<file path="src/rtl/eth_pkt_gen.sv">
// eth_pkt_gen: Avalon-ST 64-bit Ethernet test-frame generator.
// Produces programmable-length, sequence-numbered frames under ready/valid
// backpressure. Every output is driven straight from a register.
module eth_pkt_gen #(
    parameter logic [47:0] DST_MAC   = 48'hFFFF_FFFF_FFFF,
    parameter logic [47:0] SRC_MAC   = 48'h0002_0304_0506,
    parameter logic [15:0] ETHERTYPE = 16'h88B5,
    parameter int unsigned MIN_LEN   = 60,
    parameter int unsigned MAX_LEN   = 9600
) (
    input  logic        clk_156_in_clk_clk,
    input  logic        rst_in_reset_reset,
    input  logic        start,
    input  logic        stop,
    input  logic [13:0] pkt_len,
    input  logic [31:0] pkt_count,
    input  logic [7:0]  gap_cycles,
    output logic        busy,
    output logic        done,
    output logic [31:0] pkts_sent,
    output logic [63:0] tx_st_data,
    output logic        tx_st_valid,
    input  logic        tx_st_ready,
    output logic        tx_st_startofpacket,
    output logic        tx_st_endofpacket,
    output logic [2:0]  tx_st_empty,
    output logic        tx_st_error
);

    typedef enum logic [1:0] {S_IDLE, S_SEND, S_GAP} state_e;

    state_e      state_q, state_d;
    logic [10:0] words_q, words_d;          // beats per frame, up to 1200
    logic [2:0]  last_empty_q, last_empty_d;
    logic [31:0] count_q, count_d;
    logic [7:0]  gap_q, gap_d;
    logic [7:0]  gap_cnt_q, gap_cnt_d;
    logic [10:0] idx_q, idx_d;
    logic [31:0] seq_q, seq_d;
    logic [31:0] sent_q, sent_d;
    logic        stop_seen_q, stop_seen_d;
    logic        done_q, done_d;
    logic        busy_q, busy_d;
    logic        valid_q, valid_d;
    logic        sop_q, sop_d;
    logic        eop_q, eop_d;
    logic [2:0]  empty_q, empty_d;
    logic [63:0] data_q, data_d;

    logic [13:0] len_c;
    logic [10:0] words_c;
    logic [2:0]  empty_c;
    logic        xfer;
    logic        stop_req;

    // Frame word at beat index idx of frame number seq.
    function automatic logic [63:0] frame_word(input logic [10:0] idx, input logic [31:0] seq);
        logic [15:0] i16;
        i16 = {5'd0, idx};
        if (idx == 11'd0)
            return {DST_MAC, SRC_MAC[47:32]};
        else if (idx == 11'd1)
            return {SRC_MAC[31:0], ETHERTYPE, seq[31:16]};
        else
            return {seq[15:0], i16, ~seq[15:0], ~i16};
    endfunction

    // Clamp the requested length and derive beat count and eop empty bytes.
    always_comb begin
        len_c = pkt_len;
        if (pkt_len < 14'(MIN_LEN))
            len_c = 14'(MIN_LEN);
        else if (pkt_len > 14'(MAX_LEN))
            len_c = 14'(MAX_LEN);
        words_c = 11'(({1'b0, len_c} + 15'd7) >> 3);
        empty_c = 3'(4'd8 - {1'b0, len_c[2:0]});
    end

    // Next-state and next-output logic for the IDLE/SEND/GAP controller.
    always_comb begin
        // NOTE: every variable gets a default first so no path leaves one unassigned, which would infer a latch.
        state_d      = state_q;
        words_d      = words_q;
        last_empty_d = last_empty_q;
        count_d      = count_q;
        gap_d        = gap_q;
        gap_cnt_d    = gap_cnt_q;
        idx_d        = idx_q;
        seq_d        = seq_q;
        sent_d       = sent_q;
        stop_seen_d  = stop_seen_q;
        done_d       = 1'b0;
        valid_d      = valid_q;
        sop_d        = sop_q;
        eop_d        = eop_q;
        empty_d      = empty_q;
        data_d       = data_q;
        xfer         = valid_q & tx_st_ready;
        stop_req     = stop_seen_q | stop;

        case (state_q)
            S_IDLE: begin
                if (start) begin
                    words_d      = words_c;
                    last_empty_d = empty_c;
                    count_d      = pkt_count;
                    gap_d        = gap_cycles;
                    sent_d       = 32'd0;
                    seq_d        = 32'd0;
                    stop_seen_d  = 1'b0;
                    idx_d        = 11'd0;
                    state_d      = S_SEND;
                    valid_d      = 1'b1;
                    sop_d        = 1'b1;
                    eop_d        = 1'b0;
                    empty_d      = 3'd0;
                    data_d       = frame_word(11'd0, 32'd0);
                end
            end
            S_SEND: begin
                stop_seen_d = stop_req;
                if (xfer) begin
                    if (eop_q) begin
                        sent_d  = sent_q + 32'd1;
                        seq_d   = seq_q + 32'd1;
                        idx_d   = 11'd0;
                        sop_d   = 1'b0;
                        eop_d   = 1'b0;
                        empty_d = 3'd0;
                        if (stop_req || (count_q != 32'd0 && (sent_q + 32'd1) == count_q)) begin
                            state_d     = S_IDLE;
                            valid_d     = 1'b0;
                            done_d      = 1'b1;
                            stop_seen_d = 1'b0;
                        end else if (gap_q == 8'd0) begin
                            valid_d = 1'b1;
                            sop_d   = 1'b1;
                            data_d  = frame_word(11'd0, seq_q + 32'd1);
                        end else begin
                            state_d   = S_GAP;
                            gap_cnt_d = gap_q;
                            valid_d   = 1'b0;
                        end
                    end else begin
                        idx_d   = idx_q + 11'd1;
                        data_d  = frame_word(idx_q + 11'd1, seq_q);
                        sop_d   = 1'b0;
                        eop_d   = (idx_q + 11'd2) == words_q;
                        empty_d = ((idx_q + 11'd2) == words_q) ? last_empty_q : 3'd0;
                    end
                end
            end
            S_GAP: begin
                stop_seen_d = stop_req;
                if (stop_req) begin
                    state_d     = S_IDLE;
                    done_d      = 1'b1;
                    stop_seen_d = 1'b0;
                end else if (gap_cnt_q == 8'd1) begin
                    state_d = S_SEND;
                    idx_d   = 11'd0;
                    valid_d = 1'b1;
                    sop_d   = 1'b1;
                    data_d  = frame_word(11'd0, seq_q);
                end else begin
                    gap_cnt_d = gap_cnt_q - 8'd1;
                end
            end
            default: state_d = S_IDLE;
        endcase

        busy_d = (state_d != S_IDLE);
    end

    // State and output registers with asynchronous active-high reset.
    always_ff @(posedge clk_156_in_clk_clk or posedge rst_in_reset_reset) begin
        if (rst_in_reset_reset) begin
            state_q      <= S_IDLE;
            words_q      <= '0;
            last_empty_q <= '0;
            count_q      <= '0;
            gap_q        <= '0;
            gap_cnt_q    <= '0;
            idx_q        <= '0;
            seq_q        <= '0;
            sent_q       <= '0;
            stop_seen_q  <= 1'b0;
            done_q       <= 1'b0;
            busy_q       <= 1'b0;
            valid_q      <= 1'b0;
            sop_q        <= 1'b0;
            eop_q        <= 1'b0;
            empty_q      <= '0;
            data_q       <= '0;
        end else begin
            // NOTE: non-blocking assignments so every register samples pre-edge values, independent of statement order.
            state_q      <= state_d;
            words_q      <= words_d;
            last_empty_q <= last_empty_d;
            count_q      <= count_d;
            gap_q        <= gap_d;
            gap_cnt_q    <= gap_cnt_d;
            idx_q        <= idx_d;
            seq_q        <= seq_d;
            sent_q       <= sent_d;
            stop_seen_q  <= stop_seen_d;
            done_q       <= done_d;
            busy_q       <= busy_d;
            valid_q      <= valid_d;
            sop_q        <= sop_d;
            eop_q        <= eop_d;
            empty_q      <= empty_d;
            data_q       <= data_d;
        end
    end

    assign busy                = busy_q;
    assign done                = done_q;
    assign pkts_sent           = sent_q;
    assign tx_st_data          = data_q;
    assign tx_st_valid         = valid_q;
    assign tx_st_startofpacket = sop_q;
    assign tx_st_endofpacket   = eop_q;
    assign tx_st_empty         = empty_q;
    assign tx_st_error         = 1'b0;

endmodule

</file>
<file path="config.mk">
export PLATFORM = ihp-sg13g2
export DESIGN_NAME = eth_pkt_gen
export DESIGN_NICKNAME = d
export VERILOG_FILES = /design/src/rtl/eth_pkt_gen.sv
export SDC_FILE = /design/constraint.sdc
export NUM_CORES = 1
export LEC_CHECK = 0
export ABC_AREA = 1
export ABC_CLOCK_PERIOD_IN_PS = 6750
export BUFFER_PORTS_ARGS = -buffer_cell sg13g2_buf_2
export CORE_UTILIZATION = 45
export CTS_BUF_LIST = sg13g2_buf_2 sg13g2_buf_4 sg13g2_buf_8
export DETAILED_ROUTE_END_ITERATION = 12
export PLACE_DENSITY = 0.66
export SETUP_SLACK_MARGIN = 0.4
export SYNTH_ARGS = -nofsm -noshare
export SYNTH_HDL_FRONTEND = slang
export SYNTH_SLANG_ARGS = --single-unit
</file>
<file path="constraint.sdc">
create_clock -name clk_156_in_clk_clk -period 6.75 [get_ports clk_156_in_clk_clk]
set_input_delay 1.35 -clock clk_156_in_clk_clk [delete_from_list [all_inputs] [get_ports clk_156_in_clk_clk]]
set_output_delay 1.35 -clock clk_156_in_clk_clk [all_outputs]
set_load 0.05 [all_outputs]
</file>
==> results.txt, run 1 <==
The run finished with clean final reports. Cells with a size suffix above 1 make up 21.51% of the layout. The logs give 0 for the post-CTS setup-driven buffer insertion count and 0.02044 sq mm for the area of the mapped netlist. Routability-driven placement finished with a final weighted congestion of 0.5072. The power density of the placed cells works out to 197.9 mW/mm^2.

The number of port buffers works out to 162. The sequential cells in the finished layout cover a total of 0.01019 sq mm. Area added between synthesis and finish: 10.92%. The tightest slew margin relative to the limit was 83.15%; the distinct cell type count after synthesis was 33. The number of pins exceeding their max-slew limit in the final report is 0. The die covers 0.06155 sq mm.

The count of nets left with antenna violations once routing finished came out at 0. For this configuration, the core starts out at a cell density of 45.40%. Master cell of the clock root buffer: buf_8. In the synthesized netlist the dominant register cell turns out to be dfrbpq_1.

Summed over all layers, the global routing overflow is 0. In this run the vertical extent of the chip is 248.1 um. The number of cells produced by synthesis came out at 1,312. Dominant cell type by count on the critical path: nor3_2. At the worst endpoint, the arrival time is 5.00 ns. The logs give 9,602 for the via count of the first global-routing pass and 1 for the number of warnings printed during yosys synthesis. The logs give 0 for the number of antenna violations at the first check in global routing and 1,607 for the number of nets in the finished design. In the routed layout, each cell is associated on average with a via count of 5.921. The largest fanout of any net on the critical path was 8. For the max-fanout violation count, the log shows 0. The sequential element share of the synthesized area came out at 49.86%.

The clock period minus worst slack is 4.845 ns, and the routed wire length is 39,940 um. The max-capacitance violation count is 0. The worst setup skew after layout is 0.009244 ns, and the worst path buffer plus inverter count is 2. The transition at the pin with the smallest max-transition slack was 0.4224 ns.

The type of the worst min-delay path is reg2reg. The worst-case IR drop observed on VDD is 0.002636 V. The run gives 0.004487 W as the total power. In the synthesized netlist, the cells that appear most often are dfrbpq_1 (208), nand2_1 (190), inv_1 (141). After synthesis, the cell types taking the most area are dfrbpq_1 (50%), nand2_1 (6.7%), nand2_2 (6.7%), o21ai_1 (6.0%), nand3_1 (4.4%). The portion of synthesized cell area occupied by the leading cell type came out at 49.86%. The logs give 0.008649 sq mm for the total area of multi-input combinational cells and 8.537% for the global-route usage over all layers. Number of H-tree branching levels: 2. The clock input transition at the sequential cells of the worst setup and hold paths came out at 0.03 ns. The first global-routing pass estimated 63,270 um of wire. For the inserted tap cell count, the log shows 0. After detailed routing, the number of remaining DRC violations is 0.

After the first detailed-routing iteration, the DRC count stood at 532. The run gives 2,605 as the filler cell count in the final layout. The floorplan step defined a core boundary enclosing 0.04501 sq mm. Post-CTS repair changed the size of 0 cells. The tools report the reported leakage power as 1508 nW. The horizontal extent of the die was 248.1 um; the standard-cell row count was 56. The tools report the setup violation total in the final timing report as 0. The final critical path takes up 71.78% of the cycle. Adding up every negative setup slack in the final design gives 0 ns. In the post-synthesis netlist, the cell with the most instances is dfrbpq_1.

Slowest library cell on the worst path: nand4_1. The clock latency on the worst-skew pair is 0.27 ns, and the fmax is 206.4 MHz. The routed via count was 9,165; the largest net degree at the start of global routing was 9. The pre-antenna-repair detailed-routing pass consisted of 4 iterations.

Detailed placement ended at an HPWL of 32,100 um. For flop-to-flop paths, the worst setup slack is 1.90 ns. The run gives 0 as the count of endpoints failing hold in the final timing report. 164 I/O pins were placed. In this design, the stage delay of the slowest critical-path cell is 0.33 ns. Grouping stages by cell kind, the critical path spends the most delay in simple AND/OR/NAND/NOR gates. Critical path startpoint category: a register. The number of nets in the synthesized netlist is 1,371. The clock passes through at most 3 buffers. Flop and latch count out of synthesis: 208. Dividing the detail-routed wire length by the instance count gives 25.80 um. For the required time of the critical path, the log shows 6.90 ns.

Walking the worst path, the cells encountered are nand2_2 -> nor3_2 -> nand4_1 -> nor3_2 -> nand4_1 -> nor3_2 -> nand4_1 -> nor3_2 -> nand4_1 -> nor3_2 -> nand4_1 -> nor3_2 -> nand3_1 -> nand3_1 -> nand2_1 -> nor2_1 -> nand3_1 -> nand3_1 -> nand3_1 -> nand2_2 -> buf_1 -> buf_1 -> nand2_2 -> nand2_2. The mean post-synth cell area works out to 15.58 sq um. Classification of the worst setup path: reg2reg. Buffers inserted to repair hold after CTS numbered 0. TritonCTS built the clock tree. Setup repair after global routing left no endpoint under its margin.

For this design, the sink count on the clock tree is 208. Of all cell types, the one taking the most synthesized area is dfrbpq_1. Buffers inserted during clock tree synthesis total 31. STA classifies the critical path endpoint as a register. The run gives 0 as the antenna diode count.
[layout by cell type (no fill, tap or decap), drive strengths merged]
master  synthesis  final
nand2         315    315
buf            67    303
dfrbpq        208    208
inv           144    144
o21ai         136    136
nand3          99     99
nor2           89     89
a21oi          57     57
xnor2          53     53
nor3           33     33
mux2           32     32
nor4           16     16
nand4          15     15
xor2           11     11
nand2b          9      9
a21o            9      9
nor2b           4      4
a221oi          3      3
nand3b          3      3
and2            3      3
a22oi           2      2
and4            1      1
and3            1      1
or2             1      1
tielo           1      1
[cells by family (layout without fill, tap and decap cells)]
group / Yosys count / count (layout) / share of synthesized area, %
flip-flops: 208 / 208 / 49.86
multiplexers: 32 / 32 / 2.841
buffers and inverters: 211 / 447 / 7.778
other: 1 / 1 / 0.03551
XOR/XNOR: 64 / 64 / 4.546
AND/OR/NAND/NOR: 589 / 589 / 25.49
AO/OA/AOI/OAI: 207 / 207 / 9.447
[routing by layer]
layer   routed length (um)  share of wire (%)  GRT usage, %
Metal2               20510                 51         20.40
Metal3               18760                 47         14.32
Metal4                 678                1.7             0
Metal5                   0                  0             0
[registers in the layout, summed over array words and instances (netlist names)]
signal,cells
pkts_sent,32
tx_st_data,60
tx_st_empty,3
gap_q,8
last_empty_q,3
words_q,11
state_q,2
busy,1
gap_cnt_q,8
tx_st_startofpacket,1
idx_q,11
tx_st_endofpacket,1
seq_q,32
tx_st_valid,1
count_q,32
stop_seen_q,1
done,1
[tightest hold or removal path: cells and delay by family, from the launching register on]
kind	cells	cell delay, ns
flops	1	0.18
simple gates	2	0.07
[through the flow]
step	instances	instance area [sq um]	worst slack [ns]	hold slack, ns	utilization, %
floorplan	1312	20440	1.668	0.2701	-
global placement	1515	21890	2.302	0.2781	48.63
detailed placement	1515	21890	1.929	0.2811	48.63
CTS	1548	22670	1.925	0.2911	50.36
global route	1548	22670	1.309	0.3016	50.36
finish	1548	22670	1.905	0.2868	50.36
[worst paths after layout]
check	end	cells past startpoint	start
hold reg to reg	tx_st_data[55]$_DFFE_PP0P_	2	tx_st_data[55]$_DFFE_PP0P_
min in group asynchronous	gap_cnt_q[6]$_DFFE_PP0P_	2	rst_in_reset_reset
max in group asynchronous	tx_st_data[19]$_DFFE_PP0P_	7	rst_in_reset_reset
hold / removal	tx_st_data[55]$_DFFE_PP0P_	2	tx_st_data[55]$_DFFE_PP0P_
setup reg to reg	tx_st_data[58]$_DFFE_PP0P_	24	pkts_sent[0]$_DFFE_PP0P_
setup / recovery	tx_st_data[58]$_DFFE_PP0P_	24	pkts_sent[0]$_DFFE_PP0P_
[where the power goes]
part / internal (W) / switching (W)
sequential: 0.00221 / 0.000195
clock: 0.000360 / 0.000300
combinational: 0.000503 / 0.000918
[layout make-up]
cell class / instances / area share, %
sequential: 208 / 44.95
multi-input combinational: 892 / 38.16
timing repair buffer: 270 / 9.942
inverter: 144 / 3.482
clock buffer: 33 / 3.434
tie: 1 / 0.03202
(Power assumes the default switching activity.)
==> run 2, diff against run 1 <==
Settings changed: ABC_CLOCK_PERIOD_IN_PS 6750 to 4780.
Clock period 6.75 ns to 4.78 ns, I/O delays scaled along.
==> run 2 against run 1 <==
Non-clock buffer count rose by 16. Clock skew about the same. Die area stayed put. Fmax up 21%. Utilization up 0.33 points. Via count grew 1.7%. Highest routed layer unchanged. Critical path type unchanged. Sequential share of layout area shrank 0.30 points. Register-to-register slack lost 1.1 ns.
==> results.txt, run 2 (synthesis gave the netlist of run 1 again) <==
For the count of endpoints failing hold in the final timing report, the log shows 0 (unchanged). The classification of the worst setup path was reg2reg (unchanged). The maximum clock insertion buffer count was 3 (unchanged). The fraction of layout cells with a size suffix above 1 was 21.80% (was 21.51%). The largest net degree at the start of global routing was 9 (unchanged); the depth of the most critical reg-to-reg path was 26 (was 24). TritonCTS built the clock tree. The terminus of the critical flop-to-flop path is tx_st_data[7]$_DFFE_PP0P_ (was tx_st_data[58]$_DFFE_PP0P_). The required time of the critical path was 4.93 ns (was 6.90 ns); the number of H-tree branching levels was 2 (unchanged). The total area of multi-input combinational cells is 0.008649 sq mm (unchanged).

Type of the worst min-delay path: reg2reg (unchanged). The transition at the pin with the smallest max-transition slack came out at 0.3637 ns (was 0.4224 ns). Largest fanout of any net on the critical path: 8 (unchanged). The worst reg2reg path startpoint was pkts_sent[0]$_DFFE_PP0P_ (unchanged). The run gives 0.006425 V (was 0.002636 V) as the peak supply drop.

Launch instance of the worst min-delay path: tx_st_data[10]$_DFFE_PP0P_ (was tx_st_data[55]$_DFFE_PP0P_). The starting density of the core is 45.40% (unchanged), and the sequential cell area is 0.01019 sq mm (unchanged). The inserted tap cell count came out at 0 (unchanged).

For the routed via count, the log shows 9,318 (was 9,165). Register-to-register setup slack: 0.76 ns (was 1.90 ns). Placed standard-cell area: 0.02193 sq mm (was 0.02189 sq mm). The number of standard cells in the final layout excluding fillers came out at 1,564 (was 1,548). The antenna diode count was 0 (unchanged); the power density of the placed cells was 277.8 mW/mm^2 (was 197.9 mW/mm^2).

The final critical-path share of the clock period is 84.00% (was 71.78%). The run finished with clean final reports. The max-fanout violation count is 0 (unchanged). The reported leakage power is 1495 nW (was 1508 nW), and the clock latency on the worst-skew pair is 0.27 ns (about the same).

The slowest library cell on the worst path is dfrbpq_1 (was nand4_1). Average wire per standard cell: 25.42 um (was 25.80 um). The run gives 0 ns (unchanged) as the sum of negative setup slack.

The run gives 249.1 MHz (was 206.4 MHz) as the fmax. The signal arrival time at the worst endpoint was 4.17 ns (was 5.00 ns); the clock period minus worst slack was 4.015 ns (was 4.845 ns). The number of buffers created by CTS was 31 (unchanged); the number of port buffers was 162 (unchanged). Max-capacitance violation count: 0 (unchanged). The critical path startpoint category was a register (unchanged).

For the placer's final routability congestion estimate, the log shows 0.5093 (was 0.5072). Area added between synthesis and finish: 11.66% (was 10.92%). The total iterations of the first detailed-routing run came out at 5 (was 4). The tools report the detailed placer's ending HPWL as 31,850 um (was 32,100 um). Via count of the first global-routing pass: 9,590 (was 9,602).

The die height is 248.1 um (unchanged). The hold path depth works out to 2 (unchanged). For the worst setup skew after layout, the log shows 0.009602 ns (was 0.009244 ns).

The worst path buffer plus inverter count is 6 (was 2). The run gives 2,629 (was 2,605) as the filler cell count in the final layout. The standard-cell row count is 56 (unchanged).

For the number of nets in the finished design, the log shows 1,623 (was 1,607). Cell family with the largest share of critical-path delay: simple AND/OR/NAND/NOR gates (unchanged). The number of sinks driven by the clock tree is 208 (unchanged). For the top-level port count, the log shows 164 (unchanged).

The vias per cell came out at 5.958 (was 5.921). Global-route usage over all layers: 8.400% (was 8.537%). The critical path's largest stage delay was 0.24 ns (was 0.33 ns); the number of flip-flops in the largest register was 60 (unchanged). For the post-route Metal2 wirelength, the log shows 20,540 um (was 20,510 um). The capturing element type of the critical path is a register (unchanged). The leading cell type in the layout, fill and taps excluded was dfrbpq_1 (unchanged). The endpoint of the worst hold path is tx_st_data[10]$_DFFE_PP0P_ (was tx_st_data[55]$_DFFE_PP0P_).

Master cell of the clock root buffer: buf_8 (unchanged). The finished layout cell area is 0.02282 sq mm (was 0.02267 sq mm). The residual overflow from global routing was 0 (unchanged); the placeable core region was 0.04501 sq mm (unchanged). The number of pins exceeding their max-slew limit in the final report was 0 (unchanged).

The logs give 1,517 (was 1,515) for the number of instances in the placed design and 18,660 um (was 18,760 um) for the Metal3 layer wire length in the routed design. Setup repair after global routing left no endpoint under its margin. The tightest slew margin relative to the limit was 85.49% (was 83.15%); the routed wire length was 39,760 um (was 39,940 um). For the wire length on Metal4, the log shows 559 um (was 678 um).

The total die area came out at 0.06155 sq mm (unchanged). Commonest cells after routing, fill and taps aside: dfrbpq_1 (208), nand2_1 (190), buf_2 (167) (was dfrbpq_1 (208), nand2_1 (190), buf_2 (162)). The global-route wire length before repair is 62,370 um (was 63,270 um), and the number of antenna violations at the first check in global routing is 0 (unchanged). The total power is 0.006338 W (was 0.004487 W). The final antenna-violating net count came out at 0 (unchanged).

The horizontal extent of the die was 248.1 um (unchanged). Number of remaining DRC errors: 0 (unchanged). The clock input transition at the sequential cells of the worst setup and hold paths was 0.03 ns (about the same). The violation count after the first detailed-route iteration came out at 430 (was 532). Setup violation total in the final timing report: 0 (unchanged).
-- run 2: per-stage QoR --
step                hold slack [ns]  utilization (%)  setup slack (ns)
floorplan                    0.2701                -             1.233
global placement             0.2771            48.71            0.4441
detailed placement           0.2784            48.71            0.1499
CTS                          0.2887            50.49            0.4903
global route                 0.2968            50.69            0.3949
finish                       0.2852            50.69            0.7649
-- run 2: tightest hold or removal path: stages (launching register included) --
cell,delay (ns)
dfrbpq_1,0.18
nand2_2,0.04
nand2_2,0.03
-- run 2: repair_timing --
action,in CTS,in global routing
hold buffers,0,0
setup endpoints to repair,57,60
gates resized for setup,0,1
hold endpoints to repair,0,0
setup buffers,3,11
pin swaps,3,6
-- run 2: worst max path at each step --
stage | start | end | slack (ns) | cells past startpoint
6_report | pkts_sent[0]$_DFFE_PP0P_ | tx_st_data[7]$_DFFE_PP0P_ | 0.76 | 26
3_3_place_gp | pkts_sent[0]$_DFFE_PP0P_ | tx_st_data[1]$_DFFE_PP0P_ | 0.44 | 25
5_1_grt | pkts_sent[0]$_DFFE_PP0P_ | tx_st_data[7]$_DFFE_PP0P_ | 0.39 | 27
3_5_place_dp | pkts_sent[0]$_DFFE_PP0P_ | tx_st_data[7]$_DFFE_PP0P_ | 0.15 | 26
4_1_cts | pkts_sent[0]$_DFFE_PP0P_ | tx_st_data[7]$_DFFE_PP0P_ | 0.49 | 26
2_1_floorplan | pkts_sent[0]$_DFFE_PP0P_ | tx_st_data[47]$_DFFE_PP0P_ | 1.23 | 28
-- run 2: area by class of cell --
| type | instances | area share, % |
|---|---|---|
| Tie cell | 1 | 0.03181 |
| Timing Repair Buffer | 286 | 10.53 |
| Multi-Input combinational cell | 892 | 37.91 |
| Clock buffer | 33 | 3.411 |
| Sequential cell | 208 | 44.66 |
| Inverter | 144 | 3.467 |
-- run 2: where the power goes --
group,switching [W],internal (W),total [W]
logic,0.00129,0.000719,0.00201
clock network,0.000422,0.000508,0.000932
registers,0.000273,0.00312,0.00339
-- run 2: metal layers --
| metal | global-route usage, % | share of wire, % |
|---|---|---|
| Metal2 | 20.01 | 52 |
| Metal3 | 14.14 | 47 |
| Metal4 | 0 | 1.4 |
| Metal5 | 0 | 0 |
